$ cat config.mk
export PLATFORM = ihp-sg13g2
export DESIGN_NAME = mux4_scan_sequencer_flat
export DESIGN_NICKNAME = d
export VERILOG_FILES = /design/src/rtl/mux4_scan_sequencer_pkg.sv /design/src/rtl/mux4_scan_sequencer_if.sv /design/src/rtl/mux4_scan_sequencer_dwell_counter.sv /design/src/rtl/mux4_scan_sequencer.sv /design/src/flat_wrapper.sv
export SDC_FILE = /design/constraint.sdc
export NUM_CORES = 1
export LEC_CHECK = 0
export ABC_AREA = 1
export BUFFER_PORTS_ARGS = -buffer_cell sg13g2_buf_2
export CORE_UTILIZATION = 35
export CTS_CLUSTER_SIZE = 6
export DETAILED_ROUTE_END_ITERATION = 6
export GPL_ROUTABILITY_DRIVEN = 0
export GPL_TIMING_DRIVEN = 0
export PLACE_DENSITY = 0.6
export SYNTH_ARGS = -nofsm -noshare
export SYNTH_HDL_FRONTEND = slang
export SYNTH_SLANG_ARGS = --single-unit
$ cat constraint.sdc
create_clock -name clk -period 0.91 [get_ports clk]
set_input_delay 0.0455 -clock clk [delete_from_list [all_inputs] [get_ports clk]]
set_output_delay 0.0455 -clock clk [all_outputs]
set_load 0.01 [all_outputs]
$ cat src/rtl/mux4_scan_sequencer_pkg.sv
// mux4_scan_sequencer_pkg
// Shared definitions for the mux4 scan sequencer slice:
//   - state_t   : FSM state encoding (IDLE, SCAN, DONE)
//   - SEL_LAST  : last select value of a scan
//   - DATA_W    : width of the scanned word
//   - sel_bit() : the bit an ideal 4-to-1 mux returns for a word/select pair
package mux4_scan_sequencer_pkg;

    localparam int DATA_W = 4;
    localparam logic [1:0] SEL_LAST = 2'd3;

    typedef enum logic [1:0] {
        IDLE = 2'd0,
        SCAN = 2'd1,
        DONE = 2'd2
    } state_t;

    // Reference bit of an ideal mux; the sampled bit is compared against this.
    function automatic logic sel_bit(input logic [DATA_W-1:0] word, input logic [1:0] sel);
        return word[sel];
    endfunction

endpackage

$ cat src/rtl/mux4_scan_sequencer_if.sv
// mux4_scan_sequencer_if
// Bundles the word handshake, the mux drive/return path and the status lines.
//   in_data/in_valid/in_ready : word handshake (ready high only in IDLE)
//   mux_a/mux_sel/mux_b       : held word and select to the mux, mux output back
//   bit_out/bit_valid/done    : sampled bit stream and end-of-word pulse
//   err/err_clr               : sticky mismatch flag and its clear
// slave  : the sequencer's view.  master : the upstream/environment view.
interface mux4_scan_sequencer_if;
    import mux4_scan_sequencer_pkg::*;

    logic [DATA_W-1:0] in_data;
    logic              in_valid;
    logic              in_ready;
    logic [DATA_W-1:0] mux_a;
    logic [1:0]        mux_sel;
    logic              mux_b;
    logic              bit_out;
    logic              bit_valid;
    logic              done;
    logic              err;
    logic              err_clr;

    modport slave (
        input  in_data, in_valid, mux_b, err_clr,
        output in_ready, mux_a, mux_sel, bit_out, bit_valid, done, err
    );

    modport master (
        output in_data, in_valid, mux_b, err_clr,
        input  in_ready, mux_a, mux_sel, bit_out, bit_valid, done, err
    );

endinterface

$ cat src/rtl/mux4_scan_sequencer_dwell_counter.sv
// mux4_scan_sequencer_dwell_counter
// Up-counter with synchronous clear and terminal-count flag.
//   clk, rst_n : clock, synchronous active-low reset
//   clr        : force count to zero (wins over en)
//   en         : count up by one
//   tc         : count equals TERMINAL
module mux4_scan_sequencer_dwell_counter #(
    parameter int WIDTH    = 8,
    parameter int TERMINAL = 3
) (
    input  logic clk,
    input  logic rst_n,
    input  logic clr,
    input  logic en,
    output logic tc
);

    localparam logic [WIDTH-1:0] TC_VAL = WIDTH'(TERMINAL);

    logic [WIDTH-1:0] cnt_r;

    // Count register: reset, then clear, then increment.
    always_ff @(posedge clk) begin
        if (!rst_n) begin
            cnt_r <= '0;
        end else if (clr) begin
            cnt_r <= '0;
        end else if (en) begin
            cnt_r <= cnt_r + {{(WIDTH-1){1'b0}}, 1'b1};
        end else begin
            cnt_r <= cnt_r;
        end
    end

    assign tc = (cnt_r == TC_VAL);

endmodule

$ cat src/rtl/mux4_scan_sequencer.sv
// mux4_scan_sequencer
// Accepts a 4-bit word, holds it on the mux data input and steps the select
// 0..3, dwelling DWELL cycles per slot. At the end of each dwell the mux output
// is sampled onto bit_out (LSB first) and compared against the held word.
//   clk, rst_n : clock, synchronous active-low reset
//   bus        : slave view of mux4_scan_sequencer_if (handshake, mux, status)
module mux4_scan_sequencer
    import mux4_scan_sequencer_pkg::*;
#(
    parameter int DWELL = 4,
    parameter int CNT_W = 8
) (
    input  logic clk,
    input  logic rst_n,
    mux4_scan_sequencer_if.slave bus
);

    state_t            state_r, state_nxt_s;
    logic [DATA_W-1:0] mux_a_r, mux_a_nxt_s;
    logic [1:0]        mux_sel_r, mux_sel_nxt_s;
    logic              bit_out_r, bit_out_nxt_s;
    logic              bit_valid_r, bit_valid_nxt_s;
    logic              done_r, done_nxt_s;
    logic              err_r, err_nxt_s;
    logic              err_set_s;
    logic              cnt_clr_s, cnt_en_s, cnt_tc_s;

    mux4_scan_sequencer_dwell_counter #(
        .WIDTH    (CNT_W),
        .TERMINAL (DWELL - 1)
    ) u_dwell (
        .clk   (clk),
        .rst_n (rst_n),
        .clr   (cnt_clr_s),
        .en    (cnt_en_s),
        .tc    (cnt_tc_s)
    );

    // Next-state and next-output logic for the scan FSM.
    always_comb begin
        state_nxt_s     = state_r;
        mux_a_nxt_s     = mux_a_r;
        mux_sel_nxt_s   = mux_sel_r;
        bit_out_nxt_s   = bit_out_r;
        bit_valid_nxt_s = 1'b0;
        done_nxt_s      = 1'b0;
        err_set_s       = 1'b0;
        cnt_clr_s       = 1'b0;
        cnt_en_s        = 1'b0;
        case (state_r)
            IDLE: begin
                if (bus.in_valid) begin
                    mux_a_nxt_s   = bus.in_data;
                    mux_sel_nxt_s = 2'd0;
                    cnt_clr_s     = 1'b1;
                    state_nxt_s   = SCAN;
                end else begin
                    state_nxt_s   = IDLE;
                end
            end
            SCAN: begin
                cnt_en_s = 1'b1;
                if (cnt_tc_s) begin
                    bit_out_nxt_s   = bus.mux_b;
                    bit_valid_nxt_s = 1'b1;
                    err_set_s       = (bus.mux_b != sel_bit(mux_a_r, mux_sel_r));
                    // Clearing on every terminal count also covers the last slot;
                    // the count is not observed again until the next accept.
                    cnt_clr_s       = 1'b1;
                    if (mux_sel_r == SEL_LAST) begin
                        state_nxt_s   = DONE;
                    end else begin
                        mux_sel_nxt_s = mux_sel_r + 2'd1;
                        state_nxt_s   = SCAN;
                    end
                end else begin
                    state_nxt_s = SCAN;
                end
            end
            DONE: begin
                // done is registered, so it appears the cycle after DONE and
                // can never overlap the last bit_valid pulse.
                done_nxt_s    = 1'b1;
                mux_sel_nxt_s = 2'd0;
                state_nxt_s   = IDLE;
            end
            default: begin
                mux_sel_nxt_s = 2'd0;
                state_nxt_s   = IDLE;
            end
        endcase
        // Set beats clear when both happen in the same cycle.
        err_nxt_s = err_set_s | (err_r & ~bus.err_clr);
    end

    // State and output registers.
    always_ff @(posedge clk) begin
        if (!rst_n) begin
            state_r     <= IDLE;
            mux_a_r     <= '0;
            mux_sel_r   <= 2'd0;
            bit_out_r   <= 1'b0;
            bit_valid_r <= 1'b0;
            done_r      <= 1'b0;
            err_r       <= 1'b0;
        end else begin
            state_r     <= state_nxt_s;
            mux_a_r     <= mux_a_nxt_s;
            mux_sel_r   <= mux_sel_nxt_s;
            bit_out_r   <= bit_out_nxt_s;
            bit_valid_r <= bit_valid_nxt_s;
            done_r      <= done_nxt_s;
            err_r       <= err_nxt_s;
        end
    end

    assign bus.in_ready  = (state_r == IDLE);
    assign bus.mux_a     = mux_a_r;
    assign bus.mux_sel   = mux_sel_r;
    assign bus.bit_out   = bit_out_r;
    assign bus.bit_valid = bit_valid_r;
    assign bus.done      = done_r;
    assign bus.err       = err_r;

endmodule

$ cat src/flat_wrapper.sv
// flat-port wrapper written by rule: the top's interface ports become plain ports
module mux4_scan_sequencer_flat import mux4_scan_sequencer_pkg::*;
#(
    parameter int DWELL = 4,
    parameter int CNT_W = 8
)
  (clk, rst_n, bus_in_data, bus_in_valid, bus_mux_b, bus_err_clr, bus_in_ready, bus_mux_a, bus_mux_sel, bus_bit_out, bus_bit_valid, bus_done, bus_err);
  mux4_scan_sequencer_if bus_i ();
  input  logic clk;
  input  logic rst_n;
  input wire logic [$bits(bus_i.in_data)-1:0] bus_in_data;
  input wire logic [$bits(bus_i.in_valid)-1:0] bus_in_valid;
  input wire logic [$bits(bus_i.mux_b)-1:0] bus_mux_b;
  input wire logic [$bits(bus_i.err_clr)-1:0] bus_err_clr;
  output wire logic [$bits(bus_i.in_ready)-1:0] bus_in_ready;
  output wire logic [$bits(bus_i.mux_a)-1:0] bus_mux_a;
  output wire logic [$bits(bus_i.mux_sel)-1:0] bus_mux_sel;
  output wire logic [$bits(bus_i.bit_out)-1:0] bus_bit_out;
  output wire logic [$bits(bus_i.bit_valid)-1:0] bus_bit_valid;
  output wire logic [$bits(bus_i.done)-1:0] bus_done;
  output wire logic [$bits(bus_i.err)-1:0] bus_err;
  assign bus_i.in_data = bus_in_data;
  assign bus_i.in_valid = bus_in_valid;
  assign bus_i.mux_b = bus_mux_b;
  assign bus_i.err_clr = bus_err_clr;
  assign bus_in_ready = bus_i.in_ready;
  assign bus_mux_a = bus_i.mux_a;
  assign bus_mux_sel = bus_i.mux_sel;
  assign bus_bit_out = bus_i.bit_out;
  assign bus_bit_valid = bus_i.bit_valid;
  assign bus_done = bus_i.done;
  assign bus_err = bus_i.err;
  mux4_scan_sequencer #(.DWELL(DWELL), .CNT_W(CNT_W)) u_core (.clk(clk), .rst_n(rst_n), .bus(bus_i));
endmodule
$ cat ihp-sg13g2_excerpts/config.mk
# From ihp-sg13g2/config.mk (excerpt)
# The design's config.mk overrides what is set with ?=.
export DONT_USE_CELLS += \
sg13g2_lgcp_1 \
sg13g2_sighold \
sg13g2_slgcp_1 \
sg13g2_dfrbp_2
export IO_PLACER_V ?= Metal2
export IO_PLACER_H ?= Metal3
export CORE_MARGIN ?= 17.5
export PLACE_DENSITY ?= 0.65
export MIN_ROUTING_LAYER    ?= Metal2
export MAX_ROUTING_LAYER    ?= Metal5
$ cat ihp-sg13g2_excerpts/tech.lef
# From ihp-sg13g2/lef/sg13g2_tech.lef (excerpt)
LAYER Metal1
  TYPE ROUTING ;
  DIRECTION HORIZONTAL ;
  PITCH 0.42 ;
  WIDTH 0.16 ;
END Metal1
LAYER Metal2
  TYPE ROUTING ;
  DIRECTION VERTICAL ;
  PITCH 0.48 ;
  WIDTH 0.20 ;
END Metal2
LAYER Metal3
  TYPE ROUTING ;
  DIRECTION HORIZONTAL ;
  PITCH 0.42 ;
  WIDTH 0.20 ;
END Metal3
LAYER Metal4
  TYPE ROUTING ;
  DIRECTION VERTICAL ;
  PITCH 0.48 ;
  WIDTH 0.20 ;
END Metal4
LAYER Metal5
  TYPE ROUTING ;
  DIRECTION HORIZONTAL ;
  PITCH 0.42 ;
  WIDTH 0.20 ;
END Metal5
# From ihp-sg13g2/lef/sg13g2_stdcell.lef (excerpt)
SITE CoreSite
  CLASS CORE ;
  SIZE 0.48 BY 3.78 ;
END CoreSite
$ cat ihp-sg13g2_excerpts/setRC.tcl
# From ihp-sg13g2/setRC.tcl (excerpt)
# kohm/um and pF/um, for estimates until the routed wires are extracted.
set_layer_rc -layer Metal2 -resistance 2.53519E-03 -capacitance 1.69121E-04
set_layer_rc -layer Metal3 -resistance 1.54329E-03 -capacitance 1.82832E-04
set_layer_rc -layer Metal4 -resistance 6.31424E-04 -capacitance 1.66454E-04
set_layer_rc -layer Metal5 -resistance 6.84051E-04 -capacitance 8.57431E-05
set_wire_rc -signal -resistance 2.07259E-03 -capacitance 1.73072E-04
set_wire_rc -clock -resistance 2.48603E-03 -capacitance 1.44812E-04
$ cat ihp-sg13g2_excerpts/cells.lib
/* Excerpt of the cell library that the flow read, with its values unchanged. Cells: for some kinds
   of gate, the type with the most instances after synthesis of run 1. It also covers part of the
   worst setup path after layout of run 1. Delay tables are given for some arcs of that path, cut to
   the rows and columns near its slews and loads. The other tables are samples, cut to their first
   index points. Everything else is left out. */
/* ihp-sg13g2/lib/sg13g2_stdcell_typ_1p20V_25C.lib */
library (sg13g2_stdcell_typ_1p20V_25C) {
  delay_model : table_lookup;
  capacitive_load_unit (1,pf);
  leakage_power_unit : "1pW";
  time_unit : "1ns";
  voltage_unit : "1V";
  nom_temperature : 25;
  nom_voltage : 1.2;
  operating_conditions (sg13g2_stdcell_typ_1p20V_25C) {
    process : 1;
    temperature : 25;
    voltage : 1.2;
  }
  power_lut_template (POWER_7x7ds1) {
    variable_1 : input_transition_time;
    variable_2 : total_output_net_capacitance;
  }
  lu_table_template (TIMING_DELAY_7x7ds1) {
    variable_1 : input_net_transition;
    variable_2 : total_output_net_capacitance;
  }
  power_lut_template (passive_POWER_7x1ds1) {
    variable_1 : input_transition_time;
  }
  cell (sg13g2_dfrbpq_1) {
    area : 48.9888;
    cell_leakage_power : 510.516;
    pin (Q) {
      direction : "output";
      function : "IQ";
    }
    pin (CLK) {
      direction : "input";
      capacitance : 0.00276968;
      internal_power () {
        rise_power (passive_POWER_7x1ds1) {
          index_1 ("0.0186, 0.0966");
          values ( \
            "0.0110468, 0.0106605" \
          );
        }
      }
    }
    pin (D) {
      direction : "input";
      capacitance : 0.00141962;
    }
    pin (RESET_B) {
      direction : "input";
      capacitance : 0.00508666;
    }
    ff (IQ,IQN) {
      clear : "RESET_B'";
      clocked_on : "CLK";
      next_state : "D";
    }
  }
  cell (sg13g2_dfrbpq_2) {
    area : 50.8032;
    pin (Q) {
      direction : "output";
      function : "IQ";
      timing () {
        related_pin : "CLK";
        timing_sense : non_unate;
        timing_type : rising_edge;
        cell_rise (TIMING_DELAY_7x7ds1) {
          index_1 ("0.0186, 0.0966");
          index_2 ("0.001, 0.0468, 0.078");
          values ( \
            "0.167479, 0.239245, 0.282804", \
            "0.205028, 0.276785, 0.320311" \
          );
        }
      }
    }
    pin (CLK) {
      direction : "input";
      capacitance : 0.00277906;
    }
    pin (D) {
      direction : "input";
      capacitance : 0.00142328;
    }
    pin (RESET_B) {
      direction : "input";
      capacitance : 0.00513072;
    }
    ff (IQ,IQN) {
      clear : "RESET_B'";
      clocked_on : "CLK";
      next_state : "D";
    }
  }
  cell (sg13g2_inv_1) {
    area : 5.4432;
    cell_leakage_power : 63.0032;
    pin (Y) {
      direction : "output";
      function : "!(A)";
    }
    pin (A) {
      direction : "input";
      capacitance : 0.00286745;
    }
  }
  cell (sg13g2_nand2_1) {
    area : 7.2576;
    cell_leakage_power : 81.2456;
    pin (Y) {
      direction : "output";
      function : "!(A*B)";
    }
    pin (A) {
      direction : "input";
      capacitance : 0.00288593;
    }
    pin (B) {
      direction : "input";
      capacitance : 0.00297812;
    }
  }
  cell (sg13g2_nand2_2) {
    area : 10.8864;
    pin (Y) {
      direction : "output";
      function : "!(A*B)";
      timing () {
        related_pin : "B";
        timing_sense : negative_unate;
        timing_type : combinational;
        cell_fall (TIMING_DELAY_7x7ds1) {
          index_1 ("0.0966, 0.174");
          index_2 ("0.001, 0.0468");
          values ( \
            "0.0573555, 0.170153", \
            "0.0707263, 0.201703" \
          );
        }
      }
    }
    pin (A) {
      direction : "input";
      capacitance : 0.00559162;
    }
    pin (B) {
      direction : "input";
      capacitance : 0.00571313;
    }
  }
  cell (sg13g2_nand2b_2) {
    area : 14.5152;
    pin (Y) {
      direction : "output";
      function : "!(!A_N*B)";
      timing () {
        related_pin : "B";
        timing_sense : negative_unate;
        timing_type : combinational;
        cell_rise (TIMING_DELAY_7x7ds1) {
          index_1 ("0.0186, 0.0966, 0.174");
          index_2 ("0.001, 0.0468, 0.078");
          values ( \
            "0.0202435, 0.0865096, 0.129812", \
            "0.0386663, 0.129232, 0.174052", \
            "0.0476274, 0.162803, 0.213004" \
          );
        }
      }
    }
    pin (A_N) {
      direction : "input";
      capacitance : 0.00219968;
    }
    pin (B) {
      direction : "input";
      capacitance : 0.00561566;
    }
  }
  cell (sg13g2_nor2_1) {
    area : 7.2576;
    cell_leakage_power : 82.9235;
    pin (Y) {
      direction : "output";
      function : "!(A+B)";
      internal_power () {
        related_pin : "B";
        rise_power (POWER_7x7ds1) {
          index_1 ("0.0186, 0.0966, 0.174");
          index_2 ("0.001, 0.0234");
          values ( \
            "0.00214703, 0.00254861", \
            "0.00206685, 0.00230515", \
            "0.00221496, 0.00228389" \
          );
        }
      }
    }
    pin (A) {
      direction : "input";
      capacitance : 0.00304068;
    }
    pin (B) {
      direction : "input";
      capacitance : 0.00291906;
    }
  }
  cell (sg13g2_nor2_2) {
    area : 10.8864;
    pin (Y) {
      direction : "output";
      function : "!(A+B)";
      timing () {
        related_pin : "A";
        timing_sense : negative_unate;
        timing_type : combinational;
        cell_rise (TIMING_DELAY_7x7ds1) {
          index_1 ("0.0186, 0.0966, 0.174");
          index_2 ("0.001, 0.0234, 0.039");
          values ( \
            "0.0393946, 0.106203, 0.15156", \
            "0.0627281, 0.136898, 0.183051", \
            "0.0745904, 0.16073, 0.209575" \
          );
        }
      }
    }
    pin (A) {
      direction : "input";
      capacitance : 0.00580332;
    }
    pin (B) {
      direction : "input";
      capacitance : 0.00560432;
    }
  }
  cell (sg13g2_nor2b_2) {
    area : 12.7008;
    pin (Y) {
      direction : "output";
      function : "!(A+!B_N)";
      timing () {
        related_pin : "B_N";
        timing_sense : positive_unate;
        timing_type : combinational;
        cell_rise (TIMING_DELAY_7x7ds1) {
          index_1 ("0.0186, 0.0966, 0.174");
          index_2 ("0.001, 0.0468, 0.078");
          values ( \
            "0.0785573, 0.213982, 0.30378", \
            "0.116584, 0.252127, 0.34221", \
            "0.14183, 0.278166, 0.368214" \
          );
        }
      }
    }
    pin (A) {
      direction : "input";
      capacitance : 0.00567165;
    }
    pin (B_N) {
      direction : "input";
      capacitance : 0.00268047;
    }
  }
}
### The excerpt's cells in the synthesized netlist of run 1

Cells by type
* dfrbpq_1: number 20, area of all instances 979.8 µm²
* nor2_1: number 17, area of all instances 123.4 µm²
* nand2_1: number 16, area of all instances 116.1 µm²
* inv_1: number 14, area of all instances 76.2 µm²
* nand2_2: number 3, area of all instances 32.7 µm²
* nand2b_2: number 2, area of all instances 29.0 µm²
* nor2b_2: number 2, area of all instances 25.4 µm²
* nor2_2: number 2, area of all instances 21.8 µm²
* types not in the excerpt (12): number 40, area of all instances 373.8 µm²
* all cells: number 116, area of all instances 1778.1 µm²

### Worst setup path after layout of run 1, arc by arc

Loads are pin plus wire capacitance. Wire resistance can move a delay away from a plain table lookup.

* path kind: register to register
* clock arrival at the launching flip-flop: 0.1861 ns

Arcs
* dfrbpq_2: pins CLK->Q, edge in and out rise->rise, input wire delay 0.0000 ns, input transition 0.0394 ns, load capacitance 0.0168 pF, arc delay 0.2021 ns, arrival at the output 0.3882 ns
* nand2_2: pins A->Y, edge in and out rise->fall, input wire delay 0.0002 ns, input transition 0.0468 ns, load capacitance 0.0125 pF, arc delay 0.0625 ns, arrival at the output 0.4510 ns
* nor2_2: pins A->Y, edge in and out fall->rise, input wire delay 0.0000 ns, input transition 0.0518 ns, load capacitance 0.0075 pF, arc delay 0.0697 ns, arrival at the output 0.5208 ns
* nand3_1: pins A->Y, edge in and out rise->fall, input wire delay 0.0001 ns, input transition 0.0515 ns, load capacitance 0.0108 pF, arc delay 0.1161 ns, arrival at the output 0.6370 ns
* nor2b_2: pins A->Y, edge in and out fall->rise, input wire delay 0.0002 ns, input transition 0.1117 ns, load capacitance 0.0200 pF, arc delay 0.1178 ns, arrival at the output 0.7549 ns
* nand2_2: pins B->Y, edge in and out rise->fall, input wire delay 0.0002 ns, input transition 0.1088 ns, load capacitance 0.0067 pF, arc delay 0.0739 ns, arrival at the output 0.8290 ns
* nand2b_2: pins B->Y, edge in and out fall->rise, input wire delay 0.0001 ns, input transition 0.0408 ns, load capacitance 0.0037 pF, arc delay 0.0298 ns, arrival at the output 0.8589 ns
* nor2b_2: pins B_N->Y, edge in and out rise->rise, input wire delay 0.0000 ns, input transition 0.0265 ns, load capacitance 0.0025 pF, arc delay 0.0868 ns, arrival at the output 0.9458 ns

* arrival time: 0.9458 ns
* required time: 0.9823 ns
* path slack: 0.0366 ns

==> run summary, run 1 <==
Critical Path AT: 0.95 ns
Reg2Reg Capture Point: u_core.u_dwell.cnt_r[7]
flops & latches, synth: 20
status: completed
worst vdd ir: 11.4 mV
Initial Utilization: 0.370
Fillers: 302
Clock Power Share: 0.221
WP depth: 7
GRT overflow: 0
Detail Route Antenna Nets: 0
final core utilization: 0.504
fraction of final layout cells with drive strength greater than 1: 0.363
maximum number of pins on one net before global-route repair: 9
slowest CP cell: dfrbpq_2
CTS tree: built
DP HPWL: 2.19 mm
Flop pwr share: 0.700
average wire per cell in the routed design: 17.0 µm
flop-to-flop setup slack: 0.04 ns
final hold viol count: 0
crit path max fanout: 4
Starting DRT DRC Count: 51
vias per cell: 4.78
clk_skew: 0.00346 ns
nets: 190
die area: 11300 µm²
Hold Buf Count CTS: 0
R2R Path Start: u_core.u_dwell.cnt_r[0]
Worst R2R Path Depth: 7
clock tree buffer depth: 2
type of element capturing the critical path: register
Int Power: 0.00148 W
Tmin final: 0.873 ns
top cells by area, synth: dfrbpq_1 (55%), nor2_1 (6.9%), nand2_1 (6.5%)
cells after synthesis: 116
total power: 0.00176 W
Gate power share: 0.079
initial antenna violation count: 0
Sw Pwr: 0.000274 W
Hold Path Class: in2reg
synthesized area: 1780 µm²
maximum operating frequency: 1140 MHz
number of max-cap violations: 0
leak pwr: 157 nW
area of the multi-input gates: 762 µm²
vias post-DR: 855
Bufs and invs on worst path: 0
Hold Path Stages: 3
share of the synthesized area in the top cell type: 0.551
register area: 994 µm²
CTS HTree Levels: 2
pins over their fanout limit: 0
tap cells: 0
global-route wire length before repair: 4.90 mm
Synth area leader: dfrbpq_1
crit path cell chain: nand2_2 -> nor2_2 -> nand3_1 -> nor2b_2 -> nand2_2 -> nand2b_2 -> nor2b_2
Netlist cell types: 20
startpoint class of the critical path: register
crit share post-route: 0.960
leading register cell type out of synthesis: dfrbpq_1
fin. max-slew vios: 0
clock tree root driver cell: buf_4
final wirelength: 3.04 mm
WHS: 0.0268 ns
sequential area share after synthesis: 0.551
Pre-Repair DR Iteration Count: 4
synth warn: 1
Inserted Clock Buffers: 5
GR Util All Layers: 0.0410
I/O Pins: 20
Worst slew margin: 0.920
Rows: 18
Vert. Die Dim: 106 µm
hold_sp: bus_in_data[0]
syn_area_per_cell: 15.3 µm²
RSZ-0062 raised after global routing: yes
TritonCTS sink count: 20
Cell Pwr Density: 726 nW/µm²
CP required: 0.98 ns
Worst Tran Pin Value: 0.200 ns
critical path's top delay family: simple AND/OR/NAND/NOR gates
DRC viols: 0
area grow syn2layout: 36.1%
IO buf count: 18
Hold EP: u_core.bus.mux_a[0]
kind of critical path: reg2reg
Die X: 106 µm
most frequent cell after synthesis: dfrbpq_1
final setup fails: 0
Worst-path clk slew: 0.04 ns
Sw Ratio: 0.156
vias in the first global route: 886
Antenna diodes: 0
commonest cells in the netlist: dfrbpq_1 (20), nor2_1 (17), nand2_1 (16)
core box area: 4800 µm²
Skew-Pair Late Insertion Delay: 0.19 ns
CP peak stage delay: 0.20 ns
## final cells by class
type | count | share of cell area
buffer | 1 | 0.00300
timing repair buffer | 39 | 0.141
clock buffer | 5 | 0.0300
sequential | 20 | 0.411
tie | 20 | 0.0600
multi-input combinational | 78 | 0.315
inverter | 16 | 0.0405
## worst max-delay path by stage
stage	to	startpoint
2_1_floorplan	u_core.u_dwell.cnt_r[7]	u_core.state_r[1]
3_3_place_gp	u_core.u_dwell.cnt_r[7]	u_core.state_r[0]
3_5_place_dp	u_core.u_dwell.cnt_r[7]	u_core.state_r[0]
4_1_cts	u_core.u_dwell.cnt_r[7]	u_core.state_r[1]
5_1_grt	u_core.u_dwell.cnt_r[7]	u_core.state_r[1]
6_report	u_core.u_dwell.cnt_r[7]	u_core.u_dwell.cnt_r[0]
## metrics by stage
step	setup WS (ns)	instances	instance area [µm²]	TNS [ns]
2_1_floorplan	0.0238	135	1920	0
3_3_place_gp	-0.0981	153	2080	-0.418
3_5_place_dp	-0.120	154	2090	-0.591
4_1_cts	-0.0175	171	2280	-0.0175
5_1_grt	-0.0420	179	2420	-0.300
6_report	0.0366	179	2420	0
## repair_timing
item,CTS,global route
setup buffers,12,8
resized for setup,5,25
pin swaps,3,9
endpoints found under the setup margin,10,16
## state kept, by name, indices dropped and copies added, names as in the netlist
register              count
u_core.state_r            2
u_core.bus.err            1
u_core.bus.bit_valid      1
u_core.bus.done           1
u_core.u_dwell.cnt_r      8
u_core.bus.mux_sel        2
u_core.bus.bit_out        1
u_core.bus.mux_a          4
## cell families after synthesis
kind of cell	Yosys count	share of synthesized area
buf+inv	17	0.0571
flops	20	0.551
xor+xnor	2	0.0163
other cells	1	0.00408
compound gates	15	0.0765
simple gates	61	0.295
## power groups by stage
stage / combinational, W / clock (W) / sequential [W]
floorplan: 0.0000637 / 0 / 0.00124
detailed placement: 0.000105 / 0 / 0.00124
global route: 0.000154 / 0.000445 / 0.00123
global placement: 0.000101 / 0 / 0.00124
finish: 0.000139 / 0.000389 / 0.00123
CTS: 0.000122 / 0.000404 / 0.00123
## worst register-to-register path, stage delays in order, from the launching register on
cell and delay [ns]:
dfrbpq_2 0.20, nand2_2 0.06, nor2_2 0.07, nand3_1 0.12
nor2b_2 0.12, nand2_2 0.07, nand2b_2 0.03, nor2b_2 0.09
## cell usage in the layout, fill, tap and decap left out
cell,Yosys,routed
nor2b_2,2,3
nor3_1,8,4
buf_2,0,23
nand2_1,16,12
a21oi_1,9,8
inv_1,14,12
a21oi_2,0,1
nand2b_1,2,1
buf_1,1,16
dfrbpq_1,20,12
dfrbpq_2,0,8
nand3b_1,1,1
buf_8,0,1
buf_4,0,5
o21ai_1,6,6
nor2_2,2,6
xnor2_1,2,2
nor2b_1,3,2
inv_2,1,3
inv_4,1,1
nand2_2,3,7
nand3_1,5,5
nand2b_2,2,3
nor3_2,0,4
tiehi,1,20
nor2_1,17,13
## per-layer routing
metal | track usage | up-vias | wire, µm
Metal1 | - | 488 | -
Metal2 | 0.111 | 355 | 1830
Metal3 | 0.0593 | 12 | 1140
Metal4 | 0 | 0 | 67
Metal5 | 0 | - | 0
Power figures use the tool's default switching activity.
==> run 2: changes to the inputs <==
CORE_ASPECT_RATIO = 1.25   (was unset)
clock period = 0.8 ns   (was 0.91 ns; I/O delays follow)
==> run 2 against run 1 <==
  * The flow now finishes with violations (setup timing)
  * Wire length increased by 8.9%
  * Maximum frequency fell by 3.2%
  * Setup slack worse by 0.14 ns
  * Core utilization rose by 2.3 points
  * Final area is 4.3% higher
  * Sequential share of layout area shrank 1.7 points
  * Critical path depth decreased by 1
  * Via count up 2.2%
  * Critical endpoint is now u_core.bus.mux_sel[1]
==> run summary, run 2 (synthesis gave the netlist of run 1 again) <==
status: finished with violations
failing checks: setup timing
Tmin final: 0.902 ns (+0.0288 ns)
leak pwr: 154 nW (-1.9%)
nets: 197 (+3.7%)
IO buf count: 18 (unchanged)
worst vdd ir: 4.36 mV (-62%)
I/O Pins: 20 (unchanged)
fraction of final layout cells with drive strength greater than 1: 0.349 (-0.0139)
Pre-Repair DR Iteration Count: 4 (unchanged)
die area: 11300 µm² (+0.28%)
pins over their fanout limit: 0 (unchanged)
critical path's top delay family: simple AND/OR/NAND/NOR gates
area grow syn2layout: 41.9%
commonest cells after routing, fill and taps aside: buf_1 (24), buf_2 (23), tiehi (20), inv_1 (14), nand2_1 (14)
final hold viol count: 0 (unchanged)
clk_skew: 0.00462 ns (+0.00116 ns)
Bufs and invs on worst path: 1 (+1)
fin. max-slew vios: 0 (unchanged)
Worst Tran Pin Value: 0.171 ns (-0.0290 ns)
Worst slew margin: 0.932 (+0.0115)
vias in the first global route: 932 (+5.2%)
Hold Path Class: in2reg
Initial Utilization: 0.371 (+0.000842)
type of element capturing the critical path: register
Inserted Clock Buffers: 5 (unchanged)
GRT overflow: 0 (unchanged)
final setup fails: 17 (+17)
DP HPWL: 2.16 mm (-1.4%)
Rows: 20 (+2)
vias post-DR: 874 (+2.2%)
commonest non-fill, non-tap cell in the layout: buf_1
Critical Path AT: 0.97 ns (+0.02 ns)
global-route wire length before repair: 5.39 mm (+10%)
Biggest register: u_core.u_dwell.cnt_r
vias per cell: 4.62 (-3.2%)
number of max-cap violations: 0 (unchanged)
slowest CP cell: dfrbpq_2
Starting DRT DRC Count: 70 (+37%)
Worst-path clk slew: 0.04 ns (about the same)
clock tree buffer depth: 2 (unchanged)
CTS HTree Levels: 2 (unchanged)
maximum operating frequency: 1110 MHz (-3.2%)
initial antenna violation count: 0 (unchanged)
crit share post-route: 1.13 (+0.168)
maximum number of pins on one net before global-route repair: 9 (unchanged)
Skew-Pair Late Insertion Delay: 0.19 ns (about the same)
kind of critical path: reg2reg
Antenna diodes: 0 (unchanged)
Fillers: 285 (-5.6%)
DRC viols: 0 (unchanged)
Vert. Die Dim: 115 µm (+7.9%)
Final WS setup: -0.102 ns (-0.139 ns)
Die X: 98.8 µm (-7.1%)
core box area: 4790 µm² (-0.23%)
average wire per cell in the routed design: 17.5 µm (+3.1%)
tap cells: 0 (unchanged)
CP required: 0.86 ns (-0.12 ns)
CTS tree: built
crit path cell chain: nor2_2 -> nand3_1 -> buf_1 -> o21ai_1 -> nand2_1 -> a21oi_1
Largest register FFs: 8 (unchanged)
Detail Route Antenna Nets: 0 (unchanged)
Cell Pwr Density: 821 nW/µm² (+13%)
GR Util All Layers: 0.0454 (+0.00439)
CP peak stage delay: 0.19 ns (about the same)
Place WS: -0.213 ns (-0.0923 ns)
RSZ-0062 raised after global routing: yes
area of the multi-input gates: 764 µm² (+0.24%)
TritonCTS sink count: 20 (unchanged)
clock tree root driver cell: buf_4
register area: 994 µm² (unchanged)
WHS: 0.0146 ns (-0.0122 ns)
final wirelength: 3.31 mm (+8.9%)
crit path max fanout: 2 (-2)
startpoint class of the critical path: register
[run 2: worst register-to-register path: stages, from the launching register on]
cell	delay [ns]
dfrbpq_2	0.19
nor2_2	0.06
nand3_1	0.13
buf_1	0.10
o21ai_1	0.12
nand2_1	0.10
a21oi_1	0.08
[run 2: through the flow]
| stage | cells | instance area [µm²] | power [W] | util | setup TNS [ns] |
|---|---|---|---|---|---|
| 5_1_grt | 189 | 2520 | 0.00215 | 0.527 | -2.47 |
| 2_1_floorplan | 135 | 1920 | 0.00149 | - | -0.163 |
| 6_report | 189 | 2520 | 0.00207 | 0.527 | -1.19 |
| 4_1_cts | 187 | 2460 | 0.00206 | 0.513 | -0.880 |
| 3_5_place_dp | 154 | 2090 | 0.00153 | 0.437 | -1.65 |
| 3_3_place_gp | 153 | 2090 | 0.00153 | 0.436 | -1.48 |
[run 2: worst paths after layout]
| check | start | end | slack [ns] | depth (start not counted) |
|---|---|---|---|---|
| max | u_core.u_dwell.cnt_r[6] | u_core.bus.mux_sel[1] | -0.10 | 6 |
| min | bus_in_data[0] | u_core.bus.mux_a[0] | 0.01 | 3 |
| max reg2reg | u_core.u_dwell.cnt_r[6] | u_core.bus.mux_sel[1] | -0.10 | 6 |
| min reg2reg | u_core.bus.bit_out | u_core.bus.bit_out | 0.31 | 2 |
[run 2: cell type report]
type                            instances  area share
Tie cell                               20      0.0575
Timing Repair Buffer                   46       0.168
Sequential cell                        20       0.394
Buffer                                  1     0.00288
Multi-Input combinational cell         78       0.303
Clock buffer                            8      0.0374
Inverter                               16      0.0374
[run 2: per-layer routing]
metal / wire [µm] / up-vias / global-route usage
Metal4: 113 / 0 / 0.00222
Metal5: 0 / - / 0
Metal3: 1110 / 14 / 0.0573
Metal1: - / 507 / -
Metal2: 2080 / 353 / 0.132
[run 2: repair_timing]
action                     CTS  global route
gates resized for setup     20            11
setup endpoints to repair   19            19
pin swaps                   10             5
setup buffers               25             3
hold buffers                 0             0
[run 2: power breakdown]
group	switching (W)	internal, W
Combinational	0.0000881	0.0000865
Clock	0.000227	0.000272
Sequential	0.0000134	0.00139
==> run 3: changes to the inputs <==
CTS_CLUSTER_DIAMETER = 120   (was unset)
SKIP_LAST_GASP = 1   (was unset)
==> run 3 against run 2 <==
  * The flow still finishes with violations (setup timing)
  * Cell count stayed put
  * Register-to-register slack is essentially flat
  * Clock power is essentially flat
  * Maximum frequency fell by 0.46%
  * Global-route usage is the same
  * Sequential share of layout area up 0.26 points
  * Combinational power is 3% lower
  * Wire length rose by 0.94%
  * Via count rose by 0.92%
  * Core utilization fell by 0.34 points
  * Largest power group unchanged
  * First-iteration DRC count increased by 7.1%
  * Total power decreased by 0.27%
==> run summary, run 3 (synthesis gave the netlist of run 1 again) <==
DRC viols: 0 (unchanged)
Hold EP: u_core.bus.mux_a[0]
Initial Utilization: 0.371 (unchanged)
clock tree buffer depth: 2 (unchanged)
Flop pwr share: 0.677 (+0.002)
vias per cell: 4.67 (+0.92%)
Sw Ratio: 0.159 (+0.000593)
crit share post-route: 1.13 (+0.00523)
Finished Layout Cells: 189 (unchanged)
die area: 11300 µm² (unchanged)
failing checks: setup timing
area grow syn2layout: 41.0%
CTS HTree Levels: 2 (unchanged)
Inserted Clock Buffers: 5 (unchanged)
pins over their fanout limit: 0 (unchanged)
initial antenna violation count: 0 (unchanged)
kind of critical path: reg2reg
tap cells: 0 (unchanged)
Fillers: 286 (+0.35%)
nets: 197 (unchanged)
crit path max fanout: 2 (unchanged)
maximum number of pins on one net before global-route repair: 9 (unchanged)
R2R Path Start: u_core.u_dwell.cnt_r[6]
Reg2Reg Capture Point: u_core.bus.mux_sel[1]
GR Util All Layers: 0.0454 (unchanged)
Fin Setup TNS: -1.24 ns (-0.0526 ns)
Worst-path clk slew: 0.04 ns (about the same)
Rows: 20 (unchanged)
status: finished with violations
GR Util Metal3: 0.0573 (unchanged)
Antenna diodes: 0 (unchanged)
RSZ-0062 raised after global routing: yes
leak pwr: 154 nW (+0.40%)
vias in the first global route: 932 (unchanged)
I/O Pins: 20 (unchanged)
commonest cells after routing, fill and taps aside: buf_1 (25), buf_2 (23), tiehi (20), inv_1 (14), nand2_1 (14)
TritonCTS sink count: 20 (unchanged)
worst vdd ir: 4.35 mV (-0.34%)
Pre-Repair DR Iteration Count: 4 (unchanged)
clock tree root driver cell: buf_4
hold_sp: bus_in_data[0]
vias post-DR: 882 (+0.92%)
core box area: 4790 µm² (unchanged)
DP HPWL: 2.16 mm (unchanged)
global-route wire length before repair: 5.39 mm (unchanged)
Detail Route Antenna Nets: 0 (unchanged)
Worst Tran Pin Value: 0.180 ns (+0.00846 ns)
Vert. Die Dim: 115 µm (unchanged)
Final WS setup: -0.106 ns (-0.00418 ns)
final wirelength: 3.34 mm (+0.94%)
Worst R2R Path Depth: 6 (unchanged)
Hold Path Class: in2reg
flop-to-flop setup slack: -0.11 ns (about the same)
GRT overflow: 0 (unchanged)
maximum operating frequency: 1100 MHz (-0.46%)
CP required: 0.86 ns (about the same)
Sw Pwr: 0.000329 W (+0.11%)
number of max-cap violations: 0 (unchanged)
Place WS: -0.213 ns (unchanged)
Cell Pwr Density: 824 nW/µm² (+0.38%)
Die X: 98.8 µm (unchanged)
Critical Path AT: 0.97 ns (about the same)
GR peak layer: Metal2
final hold viol count: 0 (unchanged)
Clock Power Share: 0.241 (about the same)
final setup fails: 17 (unchanged)
average wire per cell in the routed design: 17.7 µm (+0.94%)
IO buf count: 18 (unchanged)
Hold Path Stages: 3 (unchanged)
startpoint class of the critical path: register
grt Metal4 use: 0.00222 (unchanged)
Starting DRT DRC Count: 75 (+7.1%)
dpl cells: 154 (unchanged)
clk_skew: 0.00463 ns (+0.00000648 ns)
fin. max-slew vios: 0 (unchanged)
fraction of final layout cells with drive strength greater than 1: 0.344 (-0.00529)
Skew-Pair Late Insertion Delay: 0.19 ns (about the same)
type of element capturing the critical path: register
Metal2 Use GR: 0.132 (unchanged)
Largest register FFs: 8 (unchanged)
CTS tree: built
Biggest register: u_core.u_dwell.cnt_r
Tmin final: 0.906 ns (+0.00418 ns)
Worst slew margin: 0.928 (-0.00337)
Int Power: 0.00174 W (-0.34%)
Gate power share: 0.082 (-0.002)
commonest non-fill, non-tap cell in the layout: buf_1
[run 3: cell types whose count changed in the layout (fill, tap and decap cells not counted)]
cell   change
buf_8      -1
buf_1      +1
[run 3: layer usage]
layer | wire (µm) | vias to the layer above
Metal1 | - | 510
Metal2 | 2100 | 360
Metal3 | 1130 | 12
Metal4 | 104 | 0
Metal5 | 0 | -
[run 3: layout make-up]
type                            count  area, µm²  share of cell area
Clock buffer                        8       94.3              0.0376
Tie cell                           20        145              0.0579
Timing Repair Buffer               46        408               0.163
Multi-Input combinational cell     78        764               0.305
Inverter                           16       94.3              0.0376
Sequential cell                    20        994               0.397
Buffer                              1       7.26             0.00289
[run 3: worst max-delay path, stage by stage, from the launching register on]
cell      delay (ns)
dfrbpq_2        0.19
nor2_2          0.06
nand3_1         0.13
buf_1           0.10
o21ai_1         0.13
nand2_1         0.10
a21oi_1         0.08
[run 3: power groups by stage]
stage          registers (W)   logic, W  clock network, W
6_report             0.00140   0.000169          0.000499
3_3_place_gp         0.00141   0.000117                 0
4_1_cts              0.00140   0.000152          0.000514
2_1_floorplan        0.00141  0.0000728                 0
3_5_place_dp         0.00141   0.000118                 0
5_1_grt              0.00140   0.000188          0.000555
[run 3: how the worst max path moves through the flow]
stage / from / to / slack (ns)
2_1_floorplan: u_core.state_r[1] / u_core.u_dwell.cnt_r[7] / -0.08
3_3_place_gp: u_core.state_r[0] / u_core.u_dwell.cnt_r[7] / -0.20
3_5_place_dp: u_core.state_r[0] / u_core.u_dwell.cnt_r[7] / -0.21
4_1_cts: u_core.state_r[1] / u_core.u_dwell.cnt_r[4] / -0.08
5_1_grt: u_core.u_dwell.cnt_r[5] / u_core.bus.mux_sel[1] / -0.19
6_report: u_core.u_dwell.cnt_r[6] / u_core.bus.mux_sel[1] / -0.11
[run 3: repair_timing]
action,CTS,global route
hold buffers,0,0
gates resized for setup,20,9
pin swaps,10,4
endpoints found under the hold margin,0,0
setup buffers,25,3
endpoints found under the setup margin,19,19
[run 3: per-stage QoR]
stage / instance area, µm² / hold slack [ns] / total power [W] / util
2_1_floorplan: 1920 / 0.137 / 0.00149 / -
3_3_place_gp: 2090 / 0.205 / 0.00153 / 0.436
3_5_place_dp: 2090 / 0.212 / 0.00153 / 0.437
4_1_cts: 2460 / 0.00828 / 0.00206 / 0.513
5_1_grt: 2510 / 0.0146 / 0.00214 / 0.523
6_report: 2510 / 0.0151 / 0.00207 / 0.523
